==> src/rtl/uart_frame_cfg.sv <==
//==============================================================================
// Module      : uart_frame_cfg
// Description : Parameterised UART (data width, parity, stop bits) with a 16x
//               oversampled, majority-voting receiver.
//               Optional macro UART_BREAK_DETECT_EN adds the rxBreak output.
// Revision    : 1.0 - initial release
//==============================================================================
`default_nettype none

module uart_frame_cfg #(
    parameter int CLOCK_RATE = 12000000,
    parameter int BAUD_RATE  = 9600,
    parameter int DATA_BITS  = 8,
    parameter int PARITY     = 0,
    parameter int STOP_BITS  = 1,
    parameter int OVERSAMPLE = 16
) (
    input  logic                 clk,
    input  logic                 reset,
    input  logic                 rxEn,
    input  logic                 rxIn,
    output logic                 rxBusy,
    output logic                 rxDone,
    output logic                 rxErr,
    output logic                 rxParityErr,
    output logic [DATA_BITS-1:0] rxOut,
`ifdef UART_BREAK_DETECT_EN
    output logic                 rxBreak,
`endif
    input  logic                 txEn,
    input  logic                 txStart,
    input  logic [DATA_BITS-1:0] txIn,
    output logic                 txBusy,
    output logic                 txDone,
    output logic                 txOut
);

    localparam int DIV      = (CLOCK_RATE + (BAUD_RATE * OVERSAMPLE) / 2) / (BAUD_RATE * OVERSAMPLE);
    localparam int BIT_CLKS = DIV * OVERSAMPLE;
    localparam int DIV_W    = $clog2(DIV + 1);
    localparam int BIT_W    = $clog2(BIT_CLKS + 1);
    localparam int OS_W     = $clog2(OVERSAMPLE + 1);
    localparam int IDX_W    = 4;

    localparam logic [DIV_W-1:0] c_div_last  = DIV_W'(DIV - 1);
    localparam logic [BIT_W-1:0] c_bit_last  = BIT_W'(BIT_CLKS - 1);
    localparam logic [BIT_W-1:0] c_bit_prev  = BIT_W'(BIT_CLKS - 2);
    localparam logic [OS_W-1:0]  c_os_last   = OS_W'(OVERSAMPLE - 1);
    localparam logic [OS_W-1:0]  c_smp_a     = OS_W'(OVERSAMPLE / 2 - 1);
    localparam logic [OS_W-1:0]  c_smp_b     = OS_W'(OVERSAMPLE / 2);
    localparam logic [OS_W-1:0]  c_smp_c     = OS_W'(OVERSAMPLE / 2 + 1);
    localparam logic [IDX_W-1:0] c_data_last = IDX_W'(DATA_BITS - 1);
    localparam logic [IDX_W-1:0] c_stop_last = IDX_W'(STOP_BITS - 1);
    localparam logic             c_has_par   = (PARITY != 0);
    localparam logic             c_odd       = (PARITY == 2);

    typedef enum logic [2:0] {
        TX_IDLE, TX_START, TX_DATA, TX_PARITY, TX_STOP
    } tx_state_t;

    typedef enum logic [2:0] {
        RX_IDLE, RX_START, RX_DATA, RX_PARITY, RX_STOP, RX_WAIT_HIGH
    } rx_state_t;

    // Shared oversampling tick
    logic [DIV_W-1:0] r_div_cnt;
    logic             w_tick;

    assign w_tick = (r_div_cnt == c_div_last);

    always_ff @(posedge clk or negedge reset) begin
        if (!reset)      r_div_cnt <= '0;
        else if (w_tick) r_div_cnt <= '0;
        else             r_div_cnt <= r_div_cnt + 1'b1;
    end

    // Transmitter: its bit timer restarts at acceptance so every bit is exact
    tx_state_t            r_tx_state;
    logic [BIT_W-1:0]     r_tx_cnt;
    logic [IDX_W-1:0]     r_tx_idx;
    logic [DATA_BITS-1:0] r_tx_shift;
    logic                 r_tx_par;
    logic                 r_tx_out;
    logic                 r_tx_busy;
    logic                 r_tx_done;
    logic                 w_tx_accept;
    logic                 w_tx_last_stop;

    assign w_tx_accept    = txEn && txStart;
    assign w_tx_last_stop = (r_tx_state == TX_STOP) && (r_tx_idx == c_stop_last);

    always_ff @(posedge clk or negedge reset) begin
        if (!reset) begin
            r_tx_state <= TX_IDLE;
            r_tx_cnt   <= '0;
            r_tx_idx   <= '0;
            r_tx_shift <= '0;
            r_tx_par   <= 1'b0;
            r_tx_out   <= 1'b1;
            r_tx_busy  <= 1'b0;
            r_tx_done  <= 1'b0;
        end else begin
            r_tx_done <= w_tx_last_stop && (r_tx_cnt == c_bit_prev);
            if (r_tx_state == TX_IDLE) begin
                if (w_tx_accept) begin
                    r_tx_state <= TX_START;
                    r_tx_shift <= txIn;
                    r_tx_par   <= (^txIn) ^ c_odd;
                    r_tx_cnt   <= '0;
                    r_tx_idx   <= '0;
                    r_tx_out   <= 1'b0;
                    r_tx_busy  <= 1'b1;
                end
            end else if (r_tx_cnt != c_bit_last) begin
                r_tx_cnt <= r_tx_cnt + 1'b1;
            end else begin
                r_tx_cnt <= '0;
                case (r_tx_state)
                    TX_START: begin
                        r_tx_state <= TX_DATA;
                        r_tx_out   <= r_tx_shift[0];
                    end
                    TX_DATA: begin
                        if (r_tx_idx == c_data_last) begin
                            r_tx_idx <= '0;
                            if (c_has_par) begin
                                r_tx_state <= TX_PARITY;
                                r_tx_out   <= r_tx_par;
                            end else begin
                                r_tx_state <= TX_STOP;
                                r_tx_out   <= 1'b1;
                            end
                        end else begin
                            r_tx_idx   <= r_tx_idx + 1'b1;
                            r_tx_shift <= r_tx_shift >> 1;
                            r_tx_out   <= r_tx_shift[1];
                        end
                    end
                    TX_PARITY: begin
                        r_tx_state <= TX_STOP;
                        r_tx_out   <= 1'b1;
                    end
                    TX_STOP: begin
                        if (!w_tx_last_stop) begin
                            r_tx_idx <= r_tx_idx + 1'b1;
                        end else if (w_tx_accept) begin
                            // Back-to-back frame with no idle gap
                            r_tx_state <= TX_START;
                            r_tx_shift <= txIn;
                            r_tx_par   <= (^txIn) ^ c_odd;
                            r_tx_idx   <= '0;
                            r_tx_out   <= 1'b0;
                        end else begin
                            r_tx_state <= TX_IDLE;
                            r_tx_out   <= 1'b1;
                            r_tx_busy  <= 1'b0;
                        end
                    end
                    default: r_tx_state <= TX_IDLE;
                endcase
            end
        end
    end

    assign txOut  = r_tx_out;
    assign txBusy = r_tx_busy;
    assign txDone = r_tx_done;

    // Receiver input synchroniser plus one extra stage for edge detection
    logic r_rx_s1, r_rx_s2, r_rx_s3;

    always_ff @(posedge clk or negedge reset) begin
        if (!reset) begin
            r_rx_s1 <= 1'b1;
            r_rx_s2 <= 1'b1;
            r_rx_s3 <= 1'b1;
        end else begin
            r_rx_s1 <= rxIn;
            r_rx_s2 <= r_rx_s1;
            r_rx_s3 <= r_rx_s2;
        end
    end

    rx_state_t            r_rx_state;
    logic [OS_W-1:0]      r_rx_tick;
    logic [IDX_W-1:0]     r_rx_idx;
    logic [1:0]           r_rx_smp;
    logic [DATA_BITS-1:0] r_rx_shift;
    logic                 r_rx_ferr;
    logic                 r_rx_perr_pend;
    logic                 r_rx_busy;
    logic                 r_rx_done;
    logic                 r_rx_err;
    logic                 r_rx_perr;
    logic [DATA_BITS-1:0] r_rx_out;
    logic                 w_rx_fall;
    logic                 w_vote;
    logic                 w_vote_now;

    assign w_rx_fall  = r_rx_s3 && !r_rx_s2;
    assign w_vote     = (r_rx_smp[0] & r_rx_smp[1]) | (r_rx_smp[0] & r_rx_s2) | (r_rx_smp[1] & r_rx_s2);
    assign w_vote_now = w_tick && (r_rx_tick == c_smp_c);

`ifdef UART_BREAK_DETECT_EN
    logic r_rx_allzero;
    logic r_rx_break;

    // Cleared by any high vote; the start bit can only vote low here
    always_ff @(posedge clk or negedge reset) begin
        if (!reset)                        r_rx_allzero <= 1'b0;
        else if (r_rx_state == RX_IDLE)    r_rx_allzero <= 1'b1;
        else if (w_vote_now && w_vote)     r_rx_allzero <= 1'b0;
    end

    assign rxBreak = r_rx_break;
`endif

    always_ff @(posedge clk or negedge reset) begin
        if (!reset) begin
            r_rx_state     <= RX_IDLE;
            r_rx_tick      <= '0;
            r_rx_idx       <= '0;
            r_rx_smp       <= '0;
            r_rx_shift     <= '0;
            r_rx_ferr      <= 1'b0;
            r_rx_perr_pend <= 1'b0;
            r_rx_busy      <= 1'b0;
            r_rx_done      <= 1'b0;
            r_rx_err       <= 1'b0;
            r_rx_perr      <= 1'b0;
            r_rx_out       <= '0;
`ifdef UART_BREAK_DETECT_EN
            r_rx_break     <= 1'b0;
`endif
        end else begin
            r_rx_done <= 1'b0;
`ifdef UART_BREAK_DETECT_EN
            r_rx_break <= 1'b0;
`endif
            if (!rxEn) begin
                r_rx_state <= RX_IDLE;
                r_rx_busy  <= 1'b0;
            end else begin
                case (r_rx_state)
                    RX_IDLE: begin
                        if (w_rx_fall) begin
                            r_rx_state     <= RX_START;
                            r_rx_busy      <= 1'b1;
                            r_rx_tick      <= '0;
                            r_rx_idx       <= '0;
                            r_rx_ferr      <= 1'b0;
                            r_rx_perr_pend <= 1'b0;
                        end
                    end
                    RX_WAIT_HIGH: begin
                        if (r_rx_s2) r_rx_state <= RX_IDLE;
                    end
                    default: begin
                        if (w_tick) begin
                            r_rx_tick <= (r_rx_tick == c_os_last) ? '0 : r_rx_tick + 1'b1;
                            if (r_rx_tick == c_smp_a) r_rx_smp[0] <= r_rx_s2;
                            if (r_rx_tick == c_smp_b) r_rx_smp[1] <= r_rx_s2;
                        end
                        if (w_vote_now) begin
                            case (r_rx_state)
                                RX_START: begin
                                    if (w_vote) begin
                                        r_rx_state <= RX_IDLE;
                                        r_rx_busy  <= 1'b0;
                                    end else begin
                                        r_rx_state <= RX_DATA;
                                    end
                                end
                                RX_DATA: begin
                                    r_rx_shift <= {w_vote, r_rx_shift[DATA_BITS-1:1]};
                                    if (r_rx_idx == c_data_last) begin
                                        r_rx_idx   <= '0;
                                        r_rx_state <= c_has_par ? RX_PARITY : RX_STOP;
                                    end else begin
                                        r_rx_idx <= r_rx_idx + 1'b1;
                                    end
                                end
                                RX_PARITY: begin
                                    r_rx_perr_pend <= w_vote ^ (^r_rx_shift) ^ c_odd;
                                    r_rx_state     <= RX_STOP;
                                end
                                RX_STOP: begin
                                    if (r_rx_idx != c_stop_last) begin
                                        r_rx_idx <= r_rx_idx + 1'b1;
                                        if (!w_vote) r_rx_ferr <= 1'b1;
                                    end else begin
                                        r_rx_busy <= 1'b0;
`ifdef UART_BREAK_DETECT_EN
                                        if (r_rx_allzero && !w_vote) begin
                                            r_rx_break <= 1'b1;
                                            r_rx_state <= RX_WAIT_HIGH;
                                        end else
`endif
                                        begin
                                            r_rx_done  <= 1'b1;
                                            r_rx_out   <= r_rx_shift;
                                            r_rx_err   <= r_rx_ferr | !w_vote;
                                            r_rx_perr  <= c_has_par & r_rx_perr_pend;
                                            // A low stop bit must see the line high again before re-arming
                                            r_rx_state <= (r_rx_ferr | !w_vote) ? RX_WAIT_HIGH : RX_IDLE;
                                        end
                                    end
                                end
                                default: r_rx_state <= RX_IDLE;
                            endcase
                        end
                    end
                endcase
            end
        end
    end

    assign rxBusy      = r_rx_busy;
    assign rxDone      = r_rx_done;
    assign rxErr       = r_rx_err;
    assign rxParityErr = r_rx_perr;
    assign rxOut       = r_rx_out;

endmodule

`default_nettype wire

==> config.mk <==
export PLATFORM = asap7
export DESIGN_NAME = uart_frame_cfg
export DESIGN_NICKNAME = d
export VERILOG_FILES = /design/src/rtl/uart_frame_cfg.sv
export SDC_FILE = /design/constraint.sdc
export NUM_CORES = 1
export LEC_CHECK = 0
export BUFFER_PORTS_ARGS = -buffer_cell BUFx2_ASAP7_75t_R
export CAP_MARGIN = 20
export CORE_MARGIN = 2
export CORE_UTILIZATION = 50
export CORNER = TC
export CTS_CLUSTER_SIZE = 30
export DETAILED_ROUTE_END_ITERATION = 6
export PLACE_DENSITY = 0.76
export SYNTH_ARGS = -nofsm -noshare
export SYNTH_HDL_FRONTEND = slang
export SYNTH_SLANG_ARGS = --single-unit
==> constraint.sdc <==
# times in ps, capacitances in fF
create_clock -name clk -period 390 [get_ports clk]
set_clock_uncertainty 15 [all_clocks]
set_input_delay 39 -clock clk [delete_from_list [all_inputs] [get_ports clk]]
set_output_delay 39 -clock clk [all_outputs]
set_load 0.5 [all_outputs]
# Word-level counts from Yosys, hierarchy flattened
# Cells that the tools add are included.
totals:
  register_bits: 73
  elab_cells: 182
op_classes:
  addsub: 5
  eq_ne: 37
  mux: 74
  bitwise_logic: 9
  reduce_logical: 35
ops:
  columns: ["operator", "n"]
  rows:
  - ["two-way mux 8 bit", 5]
  - ["two-way mux 3 bit", 12]
  - ["two-way mux 4 bit", 9]
  - ["two-way mux 11 bit", 3]
  - ["two-way mux 1 bit", 28]
  - ["AND reduction 4 bit", 7]
  - ["one-hot mux 3 bit (4 select lines)", 2]
  - ["one-hot mux 4 bit (2 select lines)", 3]
  - ["one-hot mux 8 bit (2 select lines)", 1]
  - ["equality test 5 x 4 -> 1 bit (second input constant)", 3]
  - ["two-way mux 5 bit", 3]
  - ["AND reduction 5 bit", 3]
  - ["equality test 3 x 2 -> 1 bit (second input constant)", 4]
  - ["!= test 3 bit (second input constant)", 4]
  - ["AND reduction 6 bit", 2]
  - ["nonzero test 2 bit", 6]
  - ["adder 11 x 1 -> 11 bit (second input constant)", 1]
  - ["equality test 11 bit (second input constant)", 1]
  - ["!= test 11 bit (second input constant)", 1]
  - ["one-hot mux 5 bit (2 select lines)", 1]
  - ["equality test 3 bit (second input constant)", 3]
  - ["adder 4 x 1 -> 4 bit (second input constant)", 2]
  - ["equality test 4 x 3 -> 1 bit (second input constant)", 2]
  - ["!= test 2 bit (second input constant)", 4]
  - ["31 further kinds", 50]

# Depth between registers and ports, before layout
# Gate-level depths: netlist (run 1).
logic_depth:
  ltp_word: 11
  ltp_mapped: 7

# Worst setup path after synthesis (run 1)
# No wires, ideal clock.
synth_timing:
  path_kind: "register to register"
  start: "register r_tx_cnt[1]"
  end: "register r_tx_shift[7]"
  arrival_ps: 304.4
  required_ps: 347.5
  setup_slack_ps: 43.2
  stages_incl_launch_ff: 7
  path_buffers: 1
  period_less_slack_ps: 346.8
  cell_sequence: "DFFASRHQNx1 -> OR4x2 -> OR5x1 -> BUFx6f -> OA21x2 -> OR5x2 -> OAI21x1"
synth_between:
  elab_chain_len: 3
synth_lines:
  columns: ["element", "line_no", "source"]
  rows:
  - ["start: declaration", "79", "logic [BIT_W-1:0] r_tx_cnt;"]
  - ["start signal: assignment", "115", "r_tx_cnt <= r_tx_cnt + 1'b1;"]
  - ["!= test 11 bit", "114", "end else if (r_tx_cnt != c_bit_last) begin"]
  - ["!= test 2 bit (no source line)", null, null]
  - ["AND reduction 4 bit (no source line)", null, null]
  - ["end signal: assignment", "107", "r_tx_shift <= txIn;"]
  - ["end signal: assignment", "135", "r_tx_shift <= r_tx_shift >> 1;"]
  - ["end signal: assignment", "149", "r_tx_shift <= txIn;"]
  - ["end: declaration", "81", "logic [DATA_BITS-1:0] r_tx_shift;"]
# Every way passes these cells.
# A chain may end at the register's enable or synchronous reset.

# Worst setup path in the final report (run 1)
layout_timing:
  start: "register r_tx_cnt[3]"
  end: "register r_tx_state[1]"
layout_between:
  elab_chain_len: 3
layout_lines:
  columns: ["element", "line_no", "source"]
  rows:
  - ["!= test 11 bit", "114", null]
  - ["!= test 2 bit (no source line)", null, null]
  - ["AND reduction 4 bit (no source line)", null, null]
  - ["end signal: assignment", "120", "r_tx_state <= TX_DATA;"]
  - ["end signal: assignment", "127", "r_tx_state <= TX_PARITY;"]
  - ["end signal: assignment", "130", "r_tx_state <= TX_STOP;"]
  - ["end: declaration", "78", "tx_state_t r_tx_state;"]
# Every way passes these cells.

==> results_dict.tcl, run 1 <==
set metrics [dict create \
    syn_area_per_cell_um2 0.142 \
    setup_tns_ps 0 \
    root_buffer "BUFx4" \
    drt_iter0_markers 144 \
    die-area_um2 226 \
    first_pass_iters 4 \
    synth-xor-area-share_pct 1.05 \
    fp.dieW_um 15.0 \
    tightest_slew_ps 173 \
    switching_share_pct 36.5 \
    grt_max_degree 37 \
    synth_comb_area_leader "simple AND/OR/NAND/NOR gates" \
    min_path_type "primary input to asynchronous set/reset pin" \
    synth-compound-area-share_pct 22.1 \
    placed_cell_area_um2 67.5 \
    ir_drop_mv 6.24 \
    p_seq_share_pct 43.6 \
    yosysWarnings 1 \
    core_area_um2 118 \
    status "completed" \
    ys_seq_elements 73 \
    wl_per_cell_um 1.67 \
    p_int_w 0.000322 \
    timing.final.crit_period_ps 353 \
    synthAdderAreaFrac_pct 0.216 \
    seqCellArea_um2 27.7 \
    setup_violations 0 \
    cp.required_ps 421 \
    design_area_um2 69.7 \
    fin_util_pct 58.9 \
    ys.flop_type "DFFASRHQNx1" \
    track_usage_pct 5.68 \
    n_antenna_cell 0 \
    portBuffers 27 \
    clock_latency_ps 62 \
    crit_path_start_kind "flip-flop" \
    slew_viol_final 0 \
    crit_path_max_fanout 8 \
    ios 29 \
    comb_power_share_pct 26.1 \
    power_density_mw_per_mm2 7270 \
    p_leak_nw 55.2 \
    synth_cell_types 38 \
    grt_first_pass_wirelength_mm 1.78 \
    netlist_area_um2 60.8 \
    cts_tree "built" \
    path_clk_slew_ps 22 \
    nNetsFinal 549 \
    rows 40 \
    postCtsSetupBuffers 0 \
    ant_nets 0 \
    syn_to_final_growth_pct 14.6 \
    cp.arrival_ps 384 \
    yosys.area_share.simple_pct 23.8 \
    synth.yosys.seq_area_share_pct 45.5 \
    cts_buffers 9 \
    vias_per_cell 6.81 \
    max_slew_margin_pct 46.1 \
    htree_levels 3 \
    max_freq_ghz 2.83 \
    hpwl_um 784 \
    grt_pass1_vias 3855 \
    rsz0062_at_grt "no" \
    clock_sinks 73 \
    max_cap_viol_count 0 \
    drt-total-wl_mm 1.03 \
    start_util_pct 51.4 \
    drc 0 \
    async_reset_ff_share_pct 100 \
    hold_viol 0 \
    ctsResizeCount 0 \
    post-route-period-util_pct 90.5 \
    holdWs_ps 1.09 \
    place_congestion 0.563 \
    crit_type "flip-flop to flip-flop" \
    fillers 642 \
    drive_gt1_share_pct 26.5 \
    die_h_um 15.0 \
    vias 4216 \
    multiInputGateArea_um2 28.7 \
    clockBufferDepth 2 \
    holdBufCountCts 6 \
    endpoint_kind "flip-flop" \
    power_switching_w 0.000185 \
    syn_inst 429 \
    clock_power_share_pct 30.3 \
    overflow 0 \
]
-- per-stage QoR --
stage	setup WS, ps	std cells	total power [W]
CTS	40.2	619	0.000509
global route	30.3	619	0.000527
detailed placement	43.9	598	0.000356
finish	36.9	619	0.000507
floorplan	43.2	501	0.000336
global placement	47.5	598	0.000353
-- power by group through the flow --
stage | Sequential (W) | Clock (W) | Combinational [W]
detailed placement | 0.000226 | 0 | 0.000131
floorplan | 0.000209 | 0 | 0.000127
global route | 0.000223 | 0.000163 | 0.000141
finish | 0.000221 | 0.000153 | 0.000132
CTS | 0.000221 | 0.000156 | 0.000132
global placement | 0.000225 | 0 | 0.000128
-- cells in the mapped netlist (2+ instances only) --
library cell | count | area share, %
NAND2x1 | 34 | 4.9
OR2x2 | 7 | 1.0
XOR2x2 | 2 | 0.53
AO21x1 | 19 | 2.7
AND3x1 | 15 | 2.2
OAI22x1 | 6 | 1.4
INVx1 | 56 | 4.0
BUFx2 | 17 | 2.0
OAI21x1 | 19 | 3.6
NOR2x1 | 11 | 1.6
XNOR2x2 | 2 | 0.53
OR5x2 | 2 | 0.43
OR4x1 | 3 | 0.50
AOI211x1 | 2 | 0.58
OR5x1 | 6 | 1.2
AO32x1 | 3 | 0.58
OR4x2 | 3 | 0.58
DFFASRHQNx1 | 73 | 45
AOI21x1 | 18 | 3.5
NOR3x1 | 2 | 0.53
AND4x1 | 16 | 2.7
NAND3x1 | 4 | 1.1
AND2x2 | 21 | 3.0
OR3x1 | 21 | 3.0
BUFx3 | 3 | 0.43
AO22x1 | 8 | 1.7
OA211x2 | 9 | 1.7
OA21x2 | 31 | 5.2
AND5x1 | 5 | 0.96
BUFx6f | 3 | 0.72
-- final cells by class --
type | instances | share of cell area [%]
inverter | 56 | 3.51
multi-input combinational | 275 | 41.2
clock buffer | 12 | 2.20
timing repair buffer | 46 | 5.08
sequential | 73 | 39.7
clock inverter | 3 | 0.356
tap | 80 | 3.35
tie | 74 | 4.64
-- cell usage in the layout, fill, tap and decap left out, types with 4 or more instances in the layout --
master / instances
DFFASRHQNx1: 73
TIEHIx1: 73
INVx1: 56
NAND2x1: 34
BUFx2: 33
OA21x2: 31
OR3x1: 21
AND2x2: 21
OAI21x1: 19
AO21x1: 19
AOI21x1: 18
AND4x1: 16
AND3x1: 15
BUFx3: 13
NOR2x1: 11
OA211x2: 9
BUFx4: 9
AO22x1: 8
OR2x2: 7
OR5x1: 6
OAI22x1: 6
AND5x1: 5
NAND3x1: 4
-- worst paths after layout --
check | start | endpoint | slack, ps | depth (start not counted)
max reg2reg | r_tx_cnt[3] | r_tx_state[1] | 37 | 6
max in group asynchronous | reset | r_tx_cnt[6] | 253 | 3
max | r_tx_cnt[3] | r_tx_state[1] | 37 | 6
min in group clk | txIn[7] | r_tx_shift[7] | 9 | 5
min reg2reg | r_rx_s1 | r_rx_s2 | 32 | 1
min | reset | r_rx_idx[0] | 1 | 2
-- flip-flops by register name, summed over array words and instances, names as in the netlist, 2 cells and up --
register / flops
r_tx_state: 3
r_tx_idx: 4
r_tx_cnt: 11
r_rx_shift: 8
r_tx_shift: 8
r_rx_smp: 2
r_rx_idx: 4
r_rx_tick: 5
rxOut: 8
r_div_cnt: 7
r_rx_state: 3
-- kinds of logic after synthesis --
family                     Yosys count
AOI/OAI and AO/OA                  119
xor gates and xnor gates             4
adders and majority gates            1
buffers and inverters               79
DFF                                 73
and+or+nand+nor                    151
other                                2
-- critical path, stage by stage, from the launching register on --
cell and delay, ps:
DFFASRHQNx1 73, OR4x2 62, OR5x1 55, BUFx3 28, AOI211x1 45, AND4x1 39, AO21x2 17
-- per-layer routing --
layer | wire length [um] | vias up | global-route usage (%)
M1 | - | 1626 | -
M2 | 395 | 2323 | 13.0
M3 | 520 | 235 | 11.3
M4 | 88 | 30 | 1.47
M5 | 29 | 2 | 1.92
M6 | 0 | 0 | 0
M7 | 0 | - | 0
(Power assumes the default switching activity.)
==> inputs of run 2 (changes only) <==
--- a/config.mk
+++ b/config.mk
@@ -5,6 +5,7 @@
 export SDC_FILE = /design/constraint.sdc
 export NUM_CORES = 1
 export LEC_CHECK = 0
+export ABC_CLOCK_PERIOD_IN_PS = 390
 export BUFFER_PORTS_ARGS = -buffer_cell BUFx2_ASAP7_75t_R
 export CAP_MARGIN = 20
 export CORE_MARGIN = 2
@@ -12,7 +13,8 @@
 export CORNER = TC
 export CTS_CLUSTER_SIZE = 30
 export DETAILED_ROUTE_END_ITERATION = 6
-export PLACE_DENSITY = 0.76
+export GPL_ROUTABILITY_DRIVEN = 0
+export PLACE_DENSITY = 0.79
 export SYNTH_ARGS = -nofsm -noshare
 export SYNTH_HDL_FRONTEND = slang
 export SYNTH_SLANG_ARGS = --single-unit
==> run 2 against run 1 <==
Net effect: register-to-register slack about the same; first-iteration DRC count down 27%; sequential power down 5%; fmax down 0.17%; sequential cell count unchanged; power down 0.53%; via count up 0.17%; count of clock-buffer cells in the layout down 2; non-clock buffer count up 2; final cell count up 0.48%.
==> results_dict.tcl, run 2 (same netlist as run 1, synthesis figures left out) <==
set metrics [dict create \
    status "completed" \
    root_buffer "BUFx4" \
    n_antenna_cell 0 \
    fin_util_pct 59.2 \
    ir_drop_mv 7.82 \
    crit_path_max_fanout 13 \
    hpwl_um 776 \
    syn_to_final_growth_pct 15.2 \
    setup_tns_ps 0 \
    wl_per_cell_um 1.66 \
    clockBufferDepth 2 \
    ant_nets 0 \
    endpoint_kind "flip-flop" \
    die_h_um 15.0 \
    reg2regPathDepth 5 \
    track_usage_pct 5.56 \
    ios 29 \
    tightest_slew_ps 168 \
    cp.required_ps 421 \
    max_cap_viol_count 0 \
    fp.dieW_um 15.0 \
    start_util_pct 51.4 \
    drt_iter0_markers 105 \
    largest_register "r_tx_cnt" \
    vias 4223 \
    p_leak_nw 55.6 \
    clock_latency_ps 64 \
    min_path_type "primary input to asynchronous set/reset pin" \
    timing.final.crit_period_ps 354 \
    portBuffers 27 \
    cts_buffers 9 \
    hold_viol 0 \
    crit_type "flip-flop to flip-flop" \
    final_cell_mix "73 x DFFASRHQNx1, 73 x TIEHIx1, 56 x INVx1" \
    holdWs_ps 2.56 \
    cp.arrival_ps 385 \
    max_slew_margin_pct 47.6 \
    rsz0062_at_grt "no" \
    reg2reg_from "r_tx_cnt[3]" \
    crit_path_start_kind "flip-flop" \
    setup_violations 0 \
    worst_slack_ps 36.3 \
    power_density_mw_per_mm2 7200 \
    r2r_setup_slack_ps 36 \
    clock_sinks 73 \
    grt_pass1_vias 3776 \
    drc 0 \
    cts_tree "built" \
    grt_first_pass_wirelength_mm 1.73 \
    rows 40 \
    overflow 0 \
    crit_start "r_tx_cnt[3]" \
    place_ws_ps 39.2 \
    nNetsFinal 551 \
    slew_viol_final 0 \
    htree_levels 3 \
    r2r_end "r_tx_shift[2]" \
    path_clk_slew_ps 25 \
    post-route-period-util_pct 90.7 \
    drt-total-wl_mm 1.04 \
    max_freq_ghz 2.83 \
    drive_gt1_share_pct 26.9 \
    first_pass_iters 4 \
    largest_reg_flops 11 \
    die-area_um2 226 \
    vias_per_cell 6.79 \
    core_area_um2 118 \
    ctsResizeCount 0 \
    grt_max_degree 39 \
]
==> run 2: cell count changes in the layout (fill, tap and decap cells not counted) <==
cell / delta
INVx6: +2
INVx4: -2
BUFx3: +1
INVx5: +1
BUFx6f: +1
BUFx10: -2
CKINVDCx5p33: +1
INVx3: +1
==> run 2: stage by stage <==
| step | instances | cell area [um2] | total power [W] |
|---|---|---|---|
| floorplan | 501 | 64.0 | 0.000336 |
| global placement | 600 | 67.7 | 0.000356 |
| detailed placement | 600 | 67.7 | 0.000359 |
| CTS | 622 | 70.1 | 0.000506 |
| global route | 622 | 70.1 | 0.000524 |
| finish | 622 | 70.1 | 0.000504 |
==> run 2: worst max path at each step <==
stage | slack (ps) | depth (start not counted) | endpoint
finish | 36 | 5 | r_tx_shift[2]
global route | 28 | 5 | r_tx_shift[0]
CTS | 39 | 5 | r_tx_shift[1]
detailed placement | 39 | 5 | r_tx_shift[7]
global placement | 42 | 5 | r_tx_shift[7]
floorplan | 43 | 6 | r_tx_shift[7]
==> run 2: metal layers <==
| metal | part of all wire [%] | wire (um) | global-route usage, % | vias up |
|---|---|---|---|---|
| M7 | 0 | 0 | 0 | - |
| M3 | 50 | 516 | 10.8 | 217 |
| M4 | 8.5 | 88 | 1.34 | 24 |
| M6 | 0 | 0 | 0 | 0 |
| M1 | - | - | - | 1631 |
| M2 | 38 | 396 | 13.0 | 2351 |
| M5 | 3.3 | 34 | 2.01 | 0 |
==> run 2: critical path, stage by stage, from the launching register on <==
cell and delay [ps]:
DFFASRHQNx1 74, OR4x2 63, OR5x1 63, OA21x2 46
NOR2x1 41, OA21x2 33
==> run 2: layout make-up <==
| class | instances | area (um2) |
|---|---|---|
| fillers | 580 | 48.3 |
| clock inverters | 6 | 0.802 |
| inverters | 56 | 2.45 |
| repair buffers | 48 | 3.78 |
| flip-flops and latches | 73 | 27.7 |
| tie cells | 74 | 3.24 |
| well taps | 80 | 2.33 |
| clock buffers | 10 | 1.12 |
| multi-input cells | 275 | 28.7 |
==> run 2: where the power goes <==
part	switching, W	internal, W	leakage (nW)
Clock	0.0000871	0.0000615	2.11
Combinational	0.0000844	0.0000601	41.3
Sequential	0.0000245	0.000187	12.2
==> run 2: timing repair <==
| item | 4_1_cts | 5_1_grt |
|---|---|---|
| hold buffers | 6 | 0 |
| setup buffers | 0 | 0 |
| hold endpoints to repair | 36 | 0 |
==> inputs of run 3 (changes only) <==
--- a/config.mk
+++ b/config.mk
@@ -11,6 +11,7 @@
 export CORE_MARGIN = 2
 export CORE_UTILIZATION = 50
 export CORNER = TC
+export CTS_BUF_LIST = BUFx8_ASAP7_75t_R
 export CTS_CLUSTER_SIZE = 30
 export DETAILED_ROUTE_END_ITERATION = 6
 export GPL_ROUTABILITY_DRIVEN = 0
==> run 3 against run 2 <==
Net effect: worst setup slack gained 1.7 ps; sequential share of layout area shrank 0.16 points; hold slack gained 0.38 ps; register-to-register slack gained 2 ps; count of clock-buffer cells in the layout shrank 1.
==> results_dict.tcl, run 3 (same netlist as run 1, synthesis figures left out) <==
set metrics [dict create \
    status "completed" \
    clock_sinks 73 \
    crit_path_start_kind "flip-flop" \
    grt_first_pass_wirelength_mm 1.74 \
    ctsResizeCount 0 \
    crit_path_max_fanout 13 \
    drt_iter0_markers 88 \
    setup_violations 0 \
    hold_viol 0 \
    drc 0 \
    rows 40 \
    p_leak_nw 56.2 \
    clock_latency_ps 54 \
    endpoint_kind "flip-flop" \
    die-area_um2 226 \
    reg2regPathDepth 5 \
    ir_drop_mv 7.80 \
    crit_type "flip-flop to flip-flop" \
    overflow 0 \
    largest_register "r_tx_cnt" \
    path_cells "OR4x2 > OR5x1 > OA21x2 > NOR2x1 > OA21x2" \
    hp-start "txIn[7]" \
    core_area_um2 118 \
    die_h_um 15.0 \
    ios 29 \
    wl_per_cell_um 1.67 \
    hpwl_um 776 \
    max_freq_ghz 2.84 \
    largest_reg_flops 11 \
    n_antenna_cell 0 \
    grt_pass1_vias 3764 \
    first_pass_iters 4 \
    power_density_mw_per_mm2 7600 \
    htree_levels 3 \
    cp.arrival_ps 373 \
    min_path_type "primary input to flip-flop" \
    fp.dieW_um 15.0 \
    worst_path_largest_cell_delay_ps 72 \
    portBuffers 27 \
    cp.required_ps 411 \
    grt_max_degree 39 \
    track_usage_pct 5.63 \
    start_util_pct 51.4 \
    clockBufferDepth 2 \
    max_slew_margin_pct 48.4 \
    crit_path_top_delay_cell "DFFASRHQNx1" \
    fin_util_pct 59.4 \
    hold_path_depth 4 \
    path_common_cell "OA21x2" \
    nNetsFinal 548 \
    drive_gt1_share_pct 26.5 \
    root_buffer "BUFx8" \
    syn_to_final_growth_pct 15.7 \
    cts_buffers 9 \
    timing.final.crit_period_ps 352 \
    rsz0062_at_grt "no" \
    vias 4185 \
    tightest_slew_ps 165 \
    cts_tree "built" \
    vias_per_cell 6.76 \
    path_clk_slew_ps 17 \
    slew_viol_final 0 \
    setup_tns_ps 0 \
    drt-total-wl_mm 1.03 \
    crit_start "r_tx_cnt[3]" \
    final_cell_mix "73 x DFFASRHQNx1, 73 x TIEHIx1, 56 x INVx1" \
    power_w 0.000535 \
    reg2reg_from "r_tx_cnt[3]" \
    ant_nets 0 \
    post-route-period-util_pct 90.3 \
    max_cap_viol_count 0 \
]
## run 3: final cells by class
| cell class | instances | area, um2 |
|---|---|---|
| inverters | 56 | 2.45 |
| fillers | 574 | 48.0 |
| clock buffers | 9 | 1.57 |
| clock inverters | 7 | 0.860 |
| tie cells | 74 | 3.24 |
| repair buffers | 45 | 3.56 |
| multi-input cells | 275 | 28.7 |
| flip-flops and latches | 73 | 27.7 |
| well taps | 80 | 2.33 |
## run 3: power breakdown
group / internal [W] / switching [W]
logic: 0.0000597 / 0.0000844
clock network: 0.0000883 / 0.0000900
registers: 0.000188 / 0.0000246
total: 0.000336 / 0.000199
## run 3: through the flow
| step | setup WS (ps) | hold slack, ps | std cells | instance area, um2 |
|---|---|---|---|---|
| 2_1_floorplan | 43.2 | -2.67 | 501 | 64.0 |
| 3_3_place_gp | 41.5 | 29.6 | 600 | 67.7 |
| 3_5_place_dp | 39.2 | 29.6 | 600 | 67.7 |
| 4_1_cts | 40.3 | 1.63 | 619 | 70.4 |
| 5_1_grt | 29.5 | 0.276 | 619 | 70.4 |
| 6_report | 38.0 | 2.94 | 619 | 70.4 |
## run 3: worst max-delay path: cells and delay by family (launching register included)
| kind | cells | cell delay (ps) |
|---|---|---|
| flops | 1 | 72 |
| compound gates | 2 | 77 |
| simple gates | 3 | 166 |
## run 3: metal layers
metal	routed length (um)	track usage (%)	vias to the layer above
M2	398	13.0	2317
M6	0	0	0
M3	505	10.7	218
M7	0	0	-
M4	91	1.65	25
M5	39	2.33	0
M1	-	-	1625
## run 3: final timing paths
path	end	slack (ps)
max	r_tx_shift[2]	38
min	r_tx_shift[7]	3
max reg2reg	r_tx_shift[2]	38
min reg2reg	r_rx_s2	32
max in group asynchronous	r_div_cnt[2]	237
min in group asynchronous	rxBusy	14
## run 3: what timing repair did
action | 4_1_cts | 5_1_grt
setup buffers | 0 | 0
endpoints found under the hold margin | 3 | 0
hold buffers | 3 | 0
